<file path="config.mk">
export PLATFORM = ihp-sg13g2
export DESIGN_NAME = parity_frame_generator
export DESIGN_NICKNAME = d
export VERILOG_FILES = /design/src/rtl/parity_frame_pkg.sv /design/src/rtl/parity_frame_fifo.sv /design/src/rtl/parity_frame_generator.sv
export SDC_FILE = /design/constraint.sdc
export NUM_CORES = 1
export LEC_CHECK = 0
export CAP_MARGIN = 30
export CORE_MARGIN = 20
export CORE_UTILIZATION = 55
export DETAILED_ROUTE_END_ITERATION = 10
export DONT_BUFFER_PORTS = 1
export PLACE_DENSITY_LB_ADDON = 0.08
export SYNTH_ARGS = -nofsm -noshare
export SYNTH_HDL_FRONTEND = slang
export SYNTH_SLANG_ARGS = --single-unit
</file>
<file path="constraint.sdc">
create_clock -name clk -period 1.6 [get_ports clk]
set_input_delay 0.24 -clock clk [delete_from_list [all_inputs] [get_ports clk]]
set_output_delay 0.24 -clock clk [all_outputs]
set_load 0.02 [all_outputs]
</file>
<file path="src/rtl/parity_frame_pkg.sv">
// Frame layout constants and the payload-to-frame encoder shared by the
// parity frame generator and its FIFO.
package parity_frame_pkg;

  localparam int MARKER_BIT     = 15;
  localparam int NARROW_PAR_BIT = 8;
  localparam int WIDE_PAR_BIT   = 0;
  localparam int NARROW_W       = 8;
  localparam int WIDE_W         = 14;

  typedef logic [15:0] frame_t;

  // Even parity over payload bits only; invert flips it for fault injection.
  function automatic frame_t calc_frame(input logic              wide,
                                        input logic [WIDE_W-1:0] payload,
                                        input logic              invert);
    frame_t f;
    f = '0;
    if (wide) begin
      f[MARKER_BIT]     = 1'b1;
      f[WIDE_W:1]       = payload;
      f[WIDE_PAR_BIT]   = (^payload) ^ invert;
    end else begin
      f[NARROW_W-1:0]   = payload[NARROW_W-1:0];
      f[NARROW_PAR_BIT] = (^payload[NARROW_W-1:0]) ^ invert;
    end
    return f;
  endfunction

endpackage

</file>
<file path="src/rtl/parity_frame_fifo.sv">
// Show-ahead FIFO with registered storage; DEPTH must be a power of two.
// The head entry is visible on data_o whenever the FIFO is not empty.
module parity_frame_fifo
  import parity_frame_pkg::*;
#(
  parameter int DEPTH = 4
) (
  input  logic   clk,
  input  logic   rst_n,
  input  logic   push_i,
  input  logic   pop_i,
  input  frame_t data_i,
  output frame_t data_o,
  output logic   full_o,
  output logic   empty_o
);

  localparam int PW = (DEPTH > 1) ? $clog2(DEPTH) : 1;
  localparam int CW = $clog2(DEPTH) + 1;

  frame_t          mem_q [DEPTH];
  logic [PW-1:0]   wr_ptr_q, rd_ptr_q;
  logic [CW-1:0]   count_q, count_d;
  logic            do_push, do_pop;

  assign full_o  = (count_q == CW'(DEPTH));
  assign empty_o = (count_q == '0);
  assign do_push = push_i && !full_o;
  assign do_pop  = pop_i && !empty_o;

  // Empty FIFO shows zero so the output is defined straight out of reset.
  assign data_o  = empty_o ? '0 : mem_q[rd_ptr_q];

  always_comb begin
    // NOTE: default assignment first keeps this block free of inferred latches.
    count_d = count_q;
    case ({do_push, do_pop})
      2'b10:   count_d = count_q + CW'(1);
      2'b01:   count_d = count_q - CW'(1);
      default: count_d = count_q;
    endcase
  end

  // NOTE: sequential state uses non-blocking assignments so every flop sees pre-edge values.
  always_ff @(posedge clk or negedge rst_n) begin
    if (!rst_n) begin
      wr_ptr_q <= '0;
      rd_ptr_q <= '0;
      count_q  <= '0;
    end else begin
      count_q <= count_d;
      if (do_push) wr_ptr_q <= wr_ptr_q + PW'(1);
      if (do_pop)  rd_ptr_q <= rd_ptr_q + PW'(1);
    end
  end

  // NOTE: storage is not reset; the count gates visibility, so stale words are never observed.
  always_ff @(posedge clk) begin
    if (do_push) mem_q[wr_ptr_q] <= data_i;
  end

endmodule

</file>
<file path="src/rtl/parity_frame_generator.sv">
// Appends even parity to 8/14-bit payloads, frames them and buffers them.
// Define PARITY_INJECT_EN to add inject_req/inj_cnt parity fault injection.
module parity_frame_generator
  import parity_frame_pkg::*;
#(
  parameter int DEPTH = 4,
  parameter int CNT_W = 16
) (
  input  logic              clk,
  input  logic              rst_n,
  input  logic              in_valid,
  output logic              in_ready,
  input  logic              in_wide,
  input  logic [WIDE_W-1:0] in_payload,
  output logic              out_valid,
  input  logic              out_ready,
  output frame_t            out_frame,
  output logic [CNT_W-1:0]  frame_cnt
`ifdef PARITY_INJECT_EN
  ,
  input  logic              inject_req,
  output logic [7:0]        inj_cnt
`endif
);

  logic   full, empty, push, pop, invert;
  frame_t enc_frame;
  logic [CNT_W-1:0] frame_cnt_q;

  assign in_ready  = !full;
  assign out_valid = !empty;
  assign push      = in_valid && in_ready;
  assign pop       = out_valid && out_ready;
  assign enc_frame = calc_frame(in_wide, in_payload, invert);
  assign frame_cnt = frame_cnt_q;

  parity_frame_fifo #(.DEPTH(DEPTH)) u_fifo (
    .clk     (clk),
    .rst_n   (rst_n),
    .push_i  (push),
    .pop_i   (pop),
    .data_i  (enc_frame),
    .data_o  (out_frame),
    .full_o  (full),
    .empty_o (empty)
  );

  always_ff @(posedge clk or negedge rst_n) begin
    if (!rst_n) frame_cnt_q <= '0;
    else if (pop) frame_cnt_q <= frame_cnt_q + CNT_W'(1);
  end

`ifdef PARITY_INJECT_EN
  logic       arm_q, arm_d;
  logic [7:0] inj_cnt_q, inj_cnt_d;

  // A pulse in the same cycle as an accept corrupts that very payload.
  assign invert  = arm_q || inject_req;
  assign inj_cnt = inj_cnt_q;

  always_comb begin
    arm_d     = arm_q;
    inj_cnt_d = inj_cnt_q;
    if (push && invert) begin
      arm_d = 1'b0;
      if (inj_cnt_q != 8'hFF) inj_cnt_d = inj_cnt_q + 8'd1;
    end else if (inject_req) begin
      arm_d = 1'b1;
    end
  end

  always_ff @(posedge clk or negedge rst_n) begin
    if (!rst_n) begin
      arm_q     <= 1'b0;
      inj_cnt_q <= '0;
    end else begin
      arm_q     <= arm_d;
      inj_cnt_q <= inj_cnt_d;
    end
  end
`else
  assign invert = 1'b0;
`endif

endmodule

</file>
==> results_dict.tcl, run 1 <==
set metrics [dict create \
    cp_max_fo 8 \
    place_area_um2 8170 \
    path_cells "buf_8, buf_2, mux4_1, nor2b_1, buf_2" \
    die_w_um 158 \
    port_buffers 0 \
    clk_pin_slew_worst_paths_ps 30 \
    grt_max_degree 23 \
    vias 2670 \
    hold_viol 0 \
    ys_ff_latch 87 \
    crit_type "flop to output port" \
    syn_inst 351 \
    crit_arrival_ps 1230 \
    fin_skew_ps 2.73 \
    worstReg2RegStart "u_fifo.count_q[1]" \
    grt_overflow 0 \
    yosys.area.top_type "dfrbpq_1" \
    fin_crit_ps 1470 \
    antenna_found_initial 0 \
    crit_path_max_incr_delay_ps 250 \
    avgViaCountPerCell 5.79 \
    metal2_length_um 6410 \
    grt_pass1_vias 2911 \
    setup_viol 0 \
    grt_use_total 0.0682 \
    ant_nets 0 \
    clock_path_buffers 2 \
    drive_gt1_frac 0.0716 \
    synth_top_flop_cell "dfrbpq_1" \
    worstPathRequired_ps 1360 \
    timing.slew.headroom 0.891 \
    place_congestion 0.479 \
    r2r_slack_ps 300 \
    io_pins 53 \
    power_mw 8.44 \
    min_path_cells 2 \
    num_rows 30 \
    rr_worst_depth 6 \
    finalSetupTns_ps 0 \
    cts_root_buf "buf_4" \
    htreeDepth 4 \
    dieHeight_um 158 \
    initial_utilization 0.572 \
    cts_tree "done" \
    critPathLaunch "u_fifo.rd_ptr_q[0]" \
    slew_viol_final 0 \
    hold_class "input pin to flop" \
    start_kind "flop" \
    power_density_nw_per_um2 968 \
    endpoint_kind "output port" \
    hp-start "in_payload[10]" \
    fin_util 0.657 \
    worst_pin_slew_ps 274 \
    grt_pass1_wl_um 18600 \
    finalCritPeriodShare 0.921 \
    leakagePower_nw 337 \
    dr.first_iter.drc_count 95 \
    cpMostUsedCell "buf_2" \
    dieArea_um2 24800 \
    worstReg2RegEnd "u_fifo.mem_q[1][0]" \
    synth_cell_types 27 \
    clock_latency_ps 330 \
    synth_area_um2 7600 \
    routed-wl-metal3_um 5340 \
    numClockSinks 87 \
    yosysSeqAreaShare 0.561 \
    rsz0062_at_grt "false" \
    timing.fmax_mhz 678 \
    synth_area_per_cell_um2 21.7 \
    syn2layout_area_growth_pct 14.8 \
    ys_warn_count 1 \
    drcViolationCount 0 \
    num-nets-final 473 \
    drt_wl_total_um 11800 \
    cap_violations 0 \
    wl_per_cell_um 25.7 \
    coreArea_um2 13300 \
    drv_fanout 1 \
    cts_made_buffers 17 \
    holdPathEnd "u_fifo.mem_q[1][11]" \
    violations "fanout limit" \
    netlist.area_leader.share 0.561 \
    drt_first_pass_iters 4 \
    synth_area_leaders "dfrbpq_1, mux2_1, mux4_1" \
    cp_slowest_cell "dfrbpq_2" \
    irDropWorstVdd_v 0.0111 \
    n_tap_cell 0 \
    layout_commonest_cell "dfrbpq_1" \
    status "finished, violations left" \
    design_area_um2 8730 \
    final_cell_mix "dfrbpq_1, tiehi, nand2_1, mux2_1" \
    dpl.hpwl_um 8980 \
    antenna_cells 0 \
    wl_metal4_um 59 \
]
cell usage after synthesis (2+ instances only):
cell / number
dfrbpq_1: 87
mux2_1: 44
nand2_1: 44
o21ai_1: 30
xnor2_1: 30
nor2b_1: 18
inv_1: 16
mux4_1: 16
nand3_1: 12
buf_2: 11
buf_1: 8
nor2_1: 5
xor2_1: 5
a21oi_1: 4
and4_1: 4
nand4_1: 3
a22oi_1: 2
nand2b_1: 2
nor3_1: 2
cell type report:
class,instances,area (µm²)
multi-input cells,227,3070
repair buffers,41,396
clock inverters,9,49.0
fillers,624,4560
flip-flops and latches,87,4260
tie cells,64,464
clock buffers,17,392
inverters,16,87.1
worst max path at each step:
stage,end,depth (start not counted)
after global placement,out_frame[6],5
after detailed placement,u_fifo.mem_q[1][0],6
after CTS,out_frame[8],5
after global routing,out_frame[11],5
after floorplan,frame_cnt[14],6
final,out_frame[6],5
kinds of logic (layout without fill, tap and decap cells):
group                  count (synthesis)  after routing  synth area share
other                                  1             64          0.000955
AND/OR/NAND/NOR                       95             95             0.107
AO/OA/AOI/OAI                         37             37            0.0451
multiplexers                          60             60             0.185
flip-flops                            87             87             0.561
buffers and inverters                 36             83            0.0341
XOR/XNOR                              35             35            0.0668
worst max-delay path: cells and delay by family, from the launching register on:
kind / cells / cell delay, ps
flops: 1 / 250
buf+inv: 3 / 350
simple gates: 1 / 80
mux: 1 / 230
per-layer routing:
metal | global-route usage | part of all wire
Metal5 | 0 | 0.0011
Metal4 | 0 | 0.0050
Metal2 | 0.169 | 0.54
Metal3 | 0.111 | 0.45
stage by stage:
step           setup WS, ps  hold WS (ps)  std cells
2_1_floorplan           346           262        414
3_3_place_gp            367           273        428
3_5_place_dp            310           278        428
4_1_cts                39.1          3.77        460
5_1_grt                22.6          6.71        461
6_report                126          18.2        461
sequential cells by signal, indices dropped and copies added (netlist names):
| register | cells |
|---|---|
| u_fifo.mem_q | 64 |
| u_fifo.count_q | 3 |
| frame_cnt | 16 |
| u_fifo.rd_ptr_q | 2 |
| u_fifo.wr_ptr_q | 2 |
repair_timing:
item / CTS / global route
setup endpoints to repair: 1 / 15
gates cloned: 0 / 0
setup buffers: 0 / 0
pin swaps: 0 / 0
gates resized for setup: 1 / 2
hold endpoints to repair: 11 / 0
hold buffers: 6 / 0
power breakdown:
group	internal, mW	switching, mW
Sequential	4.26	0.417
Combinational	1.34	1.11
Clock	0.770	0.544
Total	6.38	2.07
Power figures use the tool's default switching activity.
==> run 2, diff against run 1 <==
Settings changed: PLACE_DENSITY from default to 0.7, PLACE_DENSITY_LB_ADDON 0.08 to default.
==> run 2 against run 1 <==
Against the previous run: clock-buffer cell count stayed put; core utilization is 0.31 points lower; the flow still finishes with violations (fanout limit); clock skew up 1.2 ps; routed wire length grew 2.0%.
==> results_dict.tcl, run 2 (synthesis gave the netlist of run 1 again) <==
set metrics [dict create \
    multi_input_area_um2 3070 \
    grt_pass1_vias 2816 \
    syn2layout_area_growth_pct 14.2 \
    dpl.hpwl_um 9030 \
    avgViaCountPerCell 5.76 \
    finalCritPeriodShare 0.922 \
    rsz0062_at_grt "false" \
    drive_gt1_frac 0.0741 \
    num_rows 30 \
    cts_tree "done" \
    dr.max_layer_used "Metal4" \
    cap_violations 0 \
    dieHeight_um 158 \
    largest-register "u_fifo.mem_q" \
    grt_use_total 0.0686 \
    hold_class "input pin to flop" \
    endpoint_kind "output port" \
    largest_register_ffs 64 \
    vias 2645 \
    dr.first_iter.drc_count 96 \
    dieArea_um2 24800 \
    place_congestion 0.494 \
    crit_arrival_ps 1240 \
    grt_overflow 0 \
    routed-wl-metal3_um 5430 \
    timing.slew.headroom 0.796 \
    drcViolationCount 0 \
    fin_skew_ps 3.96 \
    final_cell_mix "dfrbpq_1, tiehi, nand2_1, mux2_1" \
    leakagePower_nw 343 \
    fin_crit_ps 1480 \
    clock_latency_ps 330 \
    port_buffers 0 \
    io_pins 53 \
    drv_fanout 2 \
    layout_commonest_cell "dfrbpq_1" \
    n_tap_cell 0 \
    wl_per_cell_um 26.3 \
    grt_max_degree 23 \
    crit_type "flop to output port" \
    die_w_um 158 \
    worst_pin_slew_ps 512 \
    worstPathRequired_ps 1360 \
    ff_latch_area_um2 4260 \
    coreArea_um2 13300 \
    metal2_length_um 6410 \
    start_kind "flop" \
    status "finished, violations left" \
    cp_max_fo 5 \
    clock_path_buffers 2 \
    numClockSinks 87 \
    fill_cells 611 \
    irDropWorstVdd_v 0.00860 \
    cts_root_buf "buf_4" \
    timing.fmax_mhz 678 \
    hold_viol 0 \
    num-nets-final 471 \
    power_density_nw_per_um2 972 \
    slew_viol_final 0 \
    wl_metal4_um 225 \
    cts_made_buffers 17 \
    drt_first_pass_iters 4 \
    clk_pin_slew_worst_paths_ps 40 \
    htreeDepth 4 \
    ant_nets 0 \
    drt_wl_total_um 12100 \
    power_mw 8.44 \
    violations "fanout limit" \
    initial_utilization 0.572 \
    setup_viol 0 \
    antenna_cells 0 \
    finalSetupTns_ps 0 \
    antenna_found_initial 0 \
    grt_pass1_wl_um 18600 \
]
[run 2: metrics by stage]
stage	util	std cells	setup WS [ps]	hold WS (ps)	instance area, µm²
after floorplan	-	414	346	262	8060
after global placement	0.614	428	369	271	8160
after detailed placement	0.614	428	334	277	8160
after CTS	0.649	455	48.0	0.0542	8610
after global routing	0.654	459	18.3	0.697	8680
final	0.654	459	124	7.67	8680
[run 2: layout make-up]
| cell class | count | area share |
|---|---|---|
| Multi-Input combinational cell | 227 | 0.354 |
| Sequential cell | 87 | 0.491 |
| Tie cell | 64 | 0.0535 |
| Timing Repair Buffer | 39 | 0.0410 |
| Clock inverter | 9 | 0.00564 |
| Clock buffer | 17 | 0.0451 |
| Inverter | 16 | 0.0100 |
[run 2: worst max-delay path, stage by stage (launching register included)]
cell and delay [ps]:
dfrbpq_1 200, buf_1 230, mux4_1 280, nor2b_1 80, buf_2 100
[run 2: repair_timing]
item	CTS	global route
setup buffers	0	0
endpoints found under the setup margin	0	15
hold endpoints to repair	3	21
gates resized for setup	0	2
hold buffers	1	4
[run 2: worst paths after layout]
check	from	endpoint	slack [ps]	cells past startpoint
max in group asynchronous	rst_n	u_fifo.rd_ptr_q[0]	720	1
worst max-delay path	u_fifo.rd_ptr_q[0]	out_frame[15]	120	4
min in group asynchronous	rst_n	u_fifo.wr_ptr_q[1]	410	1
worst min register to register	u_fifo.mem_q[3][10]	u_fifo.mem_q[3][10]	280	2
worst max register to register	u_fifo.count_q[1]	u_fifo.mem_q[0][2]	320	5
worst min-delay path	in_payload[11]	u_fifo.mem_q[1][12]	8	2
[run 2: where the power goes]
group,switching (mW),internal (mW),total [mW]
combinational,1.11,1.32,2.43
sequential,0.416,4.26,4.68
clock,0.564,0.771,1.34
[run 2: routing by layer]
metal / track usage / vias up
Metal1: - / 1433
Metal2: 0.166 / 1165
Metal3: 0.114 / 47
Metal4: 0 / 0
Metal5: 0 / -
==> run 3, diff against run 2 <==
Settings changed: ABC_CLOCK_PERIOD_IN_PS from default to 1600, SETUP_SLACK_MARGIN from default to 0.4, SYNTH_HIERARCHICAL from default to 1.
==> run 3 against run 2 <==
Against the previous run: the flow still finishes with violations (fanout limit); via count is 2.9% higher; fmax is 7.3% higher; register-to-register slack hardly changed; die area is 1.5% higher; first-iteration DRC count is 5.2% lower; final area is 12% higher; worst setup slack better by 100 ps; critical endpoint is now out_frame[1]; largest cell class unchanged.
==> results_dict.tcl, run 3 <==
set metrics [dict create \
    rsz0062_at_grt "true" \
    cts_tree "done" \
    num-nets-final 484 \
    crit_path_max_incr_delay_ps 240 \
    synth-xor-area-share 0.0617 \
    synth_top_flop_cell "dfrbpq_1" \
    dr.first_iter.drc_count 91 \
    drcViolationCount 0 \
    synth_simple_gate_area_frac 0.0865 \
    grt_pass1_wl_um 19700 \
    synth_mux_area_frac 0.251 \
    largest-register "u_fifo/mem_q" \
    initial_utilization 0.577 \
    port_buffers 0 \
    drv_fanout 2 \
    status "finished, violations left" \
    place_congestion 0.527 \
    synth_comb_area_leader "multiplexers" \
    grt_max_degree 24 \
    clk_pin_slew_worst_paths_ps 30 \
    grt_pass1_vias 2782 \
    place_area_um2 8280 \
    power_mw 9.60 \
    placed_cells 395 \
    clock_latency_ps 330 \
    coreArea_um2 13400 \
    htreeDepth 4 \
    path_cells "buf_4, buf_8, mux4_1, nor2b_2, buf_2" \
    hold_viol 0 \
    power_density_nw_per_um2 989 \
    fin_skew_ps 1.99 \
    cp_slowest_cell "dfrbpq_2" \
    largest_register_ffs 64 \
    fill_cells 538 \
    violations "fanout limit" \
    cts_made_buffers 17 \
    synth_area_per_cell_um2 24.6 \
    io_pins 53 \
    synth_cell_types 33 \
    numClockSinks 87 \
    slew_viol_final 0 \
    ys_ff_latch 87 \
    yosys.area.top_type "dfrbpq_1" \
    drt_first_pass_iters 4 \
    worst_pin_slew_ps 629 \
    die_w_um 159 \
    design_area_um2 9710 \
    grt_use_total 0.0703 \
    endpoint_kind "output port" \
    multi_input_area_um2 3260 \
    crit_arrival_ps 1140 \
    timing.fmax_mhz 727 \
    avgViaCountPerCell 5.77 \
    setup_viol 0 \
    antenna_found_initial 0 \
    ys_warn_count 4 \
    dieHeight_um 159 \
    start_kind "flop" \
    grt_overflow 0 \
    crit_buf_inv 3 \
    syn_inst 315 \
    timing.slew.headroom 0.749 \
    cap_violations 0 \
    fin_crit_ps 1380 \
    r2r_slack_ps 310 \
    antenna_cells 0 \
    vias 2722 \
    finalSetupTns_ps 0 \
    yosysSeqAreaShare 0.549 \
    synth_compound_area_frac 0.0110 \
    worstPathRequired_ps 1360 \
    finalCritPeriodShare 0.860 \
    crit_type "flop to output port" \
    dieArea_um2 25200 \
    ff_latch_area_um2 4280 \
    wl_per_cell_um 28.2 \
    netlist.area_leader.share 0.549 \
    n_tap_cell 0 \
    ant_nets 0 \
    irDropWorstVdd_v 0.0127 \
    dpl.hpwl_um 9230 \
    cts_root_buf "buf_4" \
    crit_family "buffers and inverters" \
    final_cell_mix "dfrbpq_1, mux2_1, tiehi" \
    synth_area_leaders "dfrbpq_1, mux2_1, mux4_1" \
    hold_class "input pin to flop" \
    finalNonFillerCells 472 \
    drt_wl_total_um 13300 \
    synth_area_um2 7760 \
    syn2layout_area_growth_pct 25.1 \
    synth_most_common_cell "dfrbpq_1" \
    ys_top_cells_by_count "dfrbpq_1, mux2_1, xnor2_1, nor2b_1, mux4_1" \
    num_rows 30 \
    cp_max_fo 4 \
    clock_path_buffers 2 \
    drive_gt1_frac 0.246 \
    leakagePower_nw 316 \
    layout_commonest_cell "dfrbpq_1" \
]
==> run 3: cell count changes after synthesis, sizes merged, moves of 2 or more <==
cell / change
a22oi: -2
and2: +6
and4: -2
buf: -4
inv: -4
mux2: +29
nand2: -32
nand3: -6
nor3: +4
nor4: +2
o21ai: -27
==> run 3: final cells by class <==
| cell class | instances | share of cell area |
|---|---|---|
| Clock inverter | 9 | 0.00505 |
| Clock buffer | 17 | 0.0404 |
| Timing Repair Buffer | 84 | 0.119 |
| Multi-Input combinational cell | 199 | 0.336 |
| Tie cell | 64 | 0.0479 |
| Inverter | 12 | 0.0105 |
| Sequential cell | 87 | 0.441 |
==> run 3: metal layers <==
layer | global-route usage | part of all wire | wire length, µm | vias to the layer above
Metal2 | 0.176 | 0.55 | 7280 | 1243
Metal1 | - | - | - | 1436
Metal5 | 0 | 0 | 0 | -
Metal4 | 0 | 0.014 | 180 | 0
Metal3 | 0.112 | 0.44 | 5840 | 43
==> run 3: cell families (layout without fill, tap and decap cells) <==
family                 count (synthesis)  in the layout
buffers and inverters                 28            122
XOR/XNOR                              33             33
multiplexers                          89             89
other                                  1             64
AO/OA/AOI/OAI                          9              9
AND/OR/NAND/NOR                       68             68
flip-flops                            87             87
==> run 3: timing repair <==
item	in CTS	in global routing
hold buffers	0	1
setup buffers	23	27
endpoints found under the hold margin	0	23
gates resized for setup	46	58
endpoints found under the setup margin	90	92
pin swaps	5	13
==> run 3: worst paths after layout <==
path                                         start                  end  cells after the start
worst max-delay path            u_fifo/rd_ptr_q[0]         out_frame[1]                      5
worst min-delay path                       in_wide  u_fifo/mem_q[1][15]                      1
worst max register to register        frame_cnt[5]        frame_cnt[10]                      6
worst min register to register  u_fifo/mem_q[0][3]   u_fifo/mem_q[0][3]                      1
max in group asynchronous                    rst_n        frame_cnt[15]                      1
min in group asynchronous                    rst_n    u_fifo/count_q[2]                      1
==> run 3: metrics by stage <==
| stage | hold WS, ps | utilization | setup WS, ps |
|---|---|---|---|
| 6_report | 40.6 | 0.722 | 224 |
| 5_1_grt | 36.4 | 0.722 | 158 |
| 4_1_cts | 1.24 | 0.679 | 197 |
| 3_5_place_dp | 309 | 0.616 | 133 |
| 3_3_place_gp | 307 | 0.616 | 254 |
| 2_1_floorplan | 280 | - | 260 |
==> run 3: report_power, final <==
| group | total [mW] | switching (mW) | internal [mW] |
|---|---|---|---|
| sequential | 4.67 | 0.416 | 4.26 |
| combinational | 3.61 | 1.35 | 2.26 |
| clock | 1.31 | 0.544 | 0.770 |
| total | 9.60 | 2.31 | 7.29 |
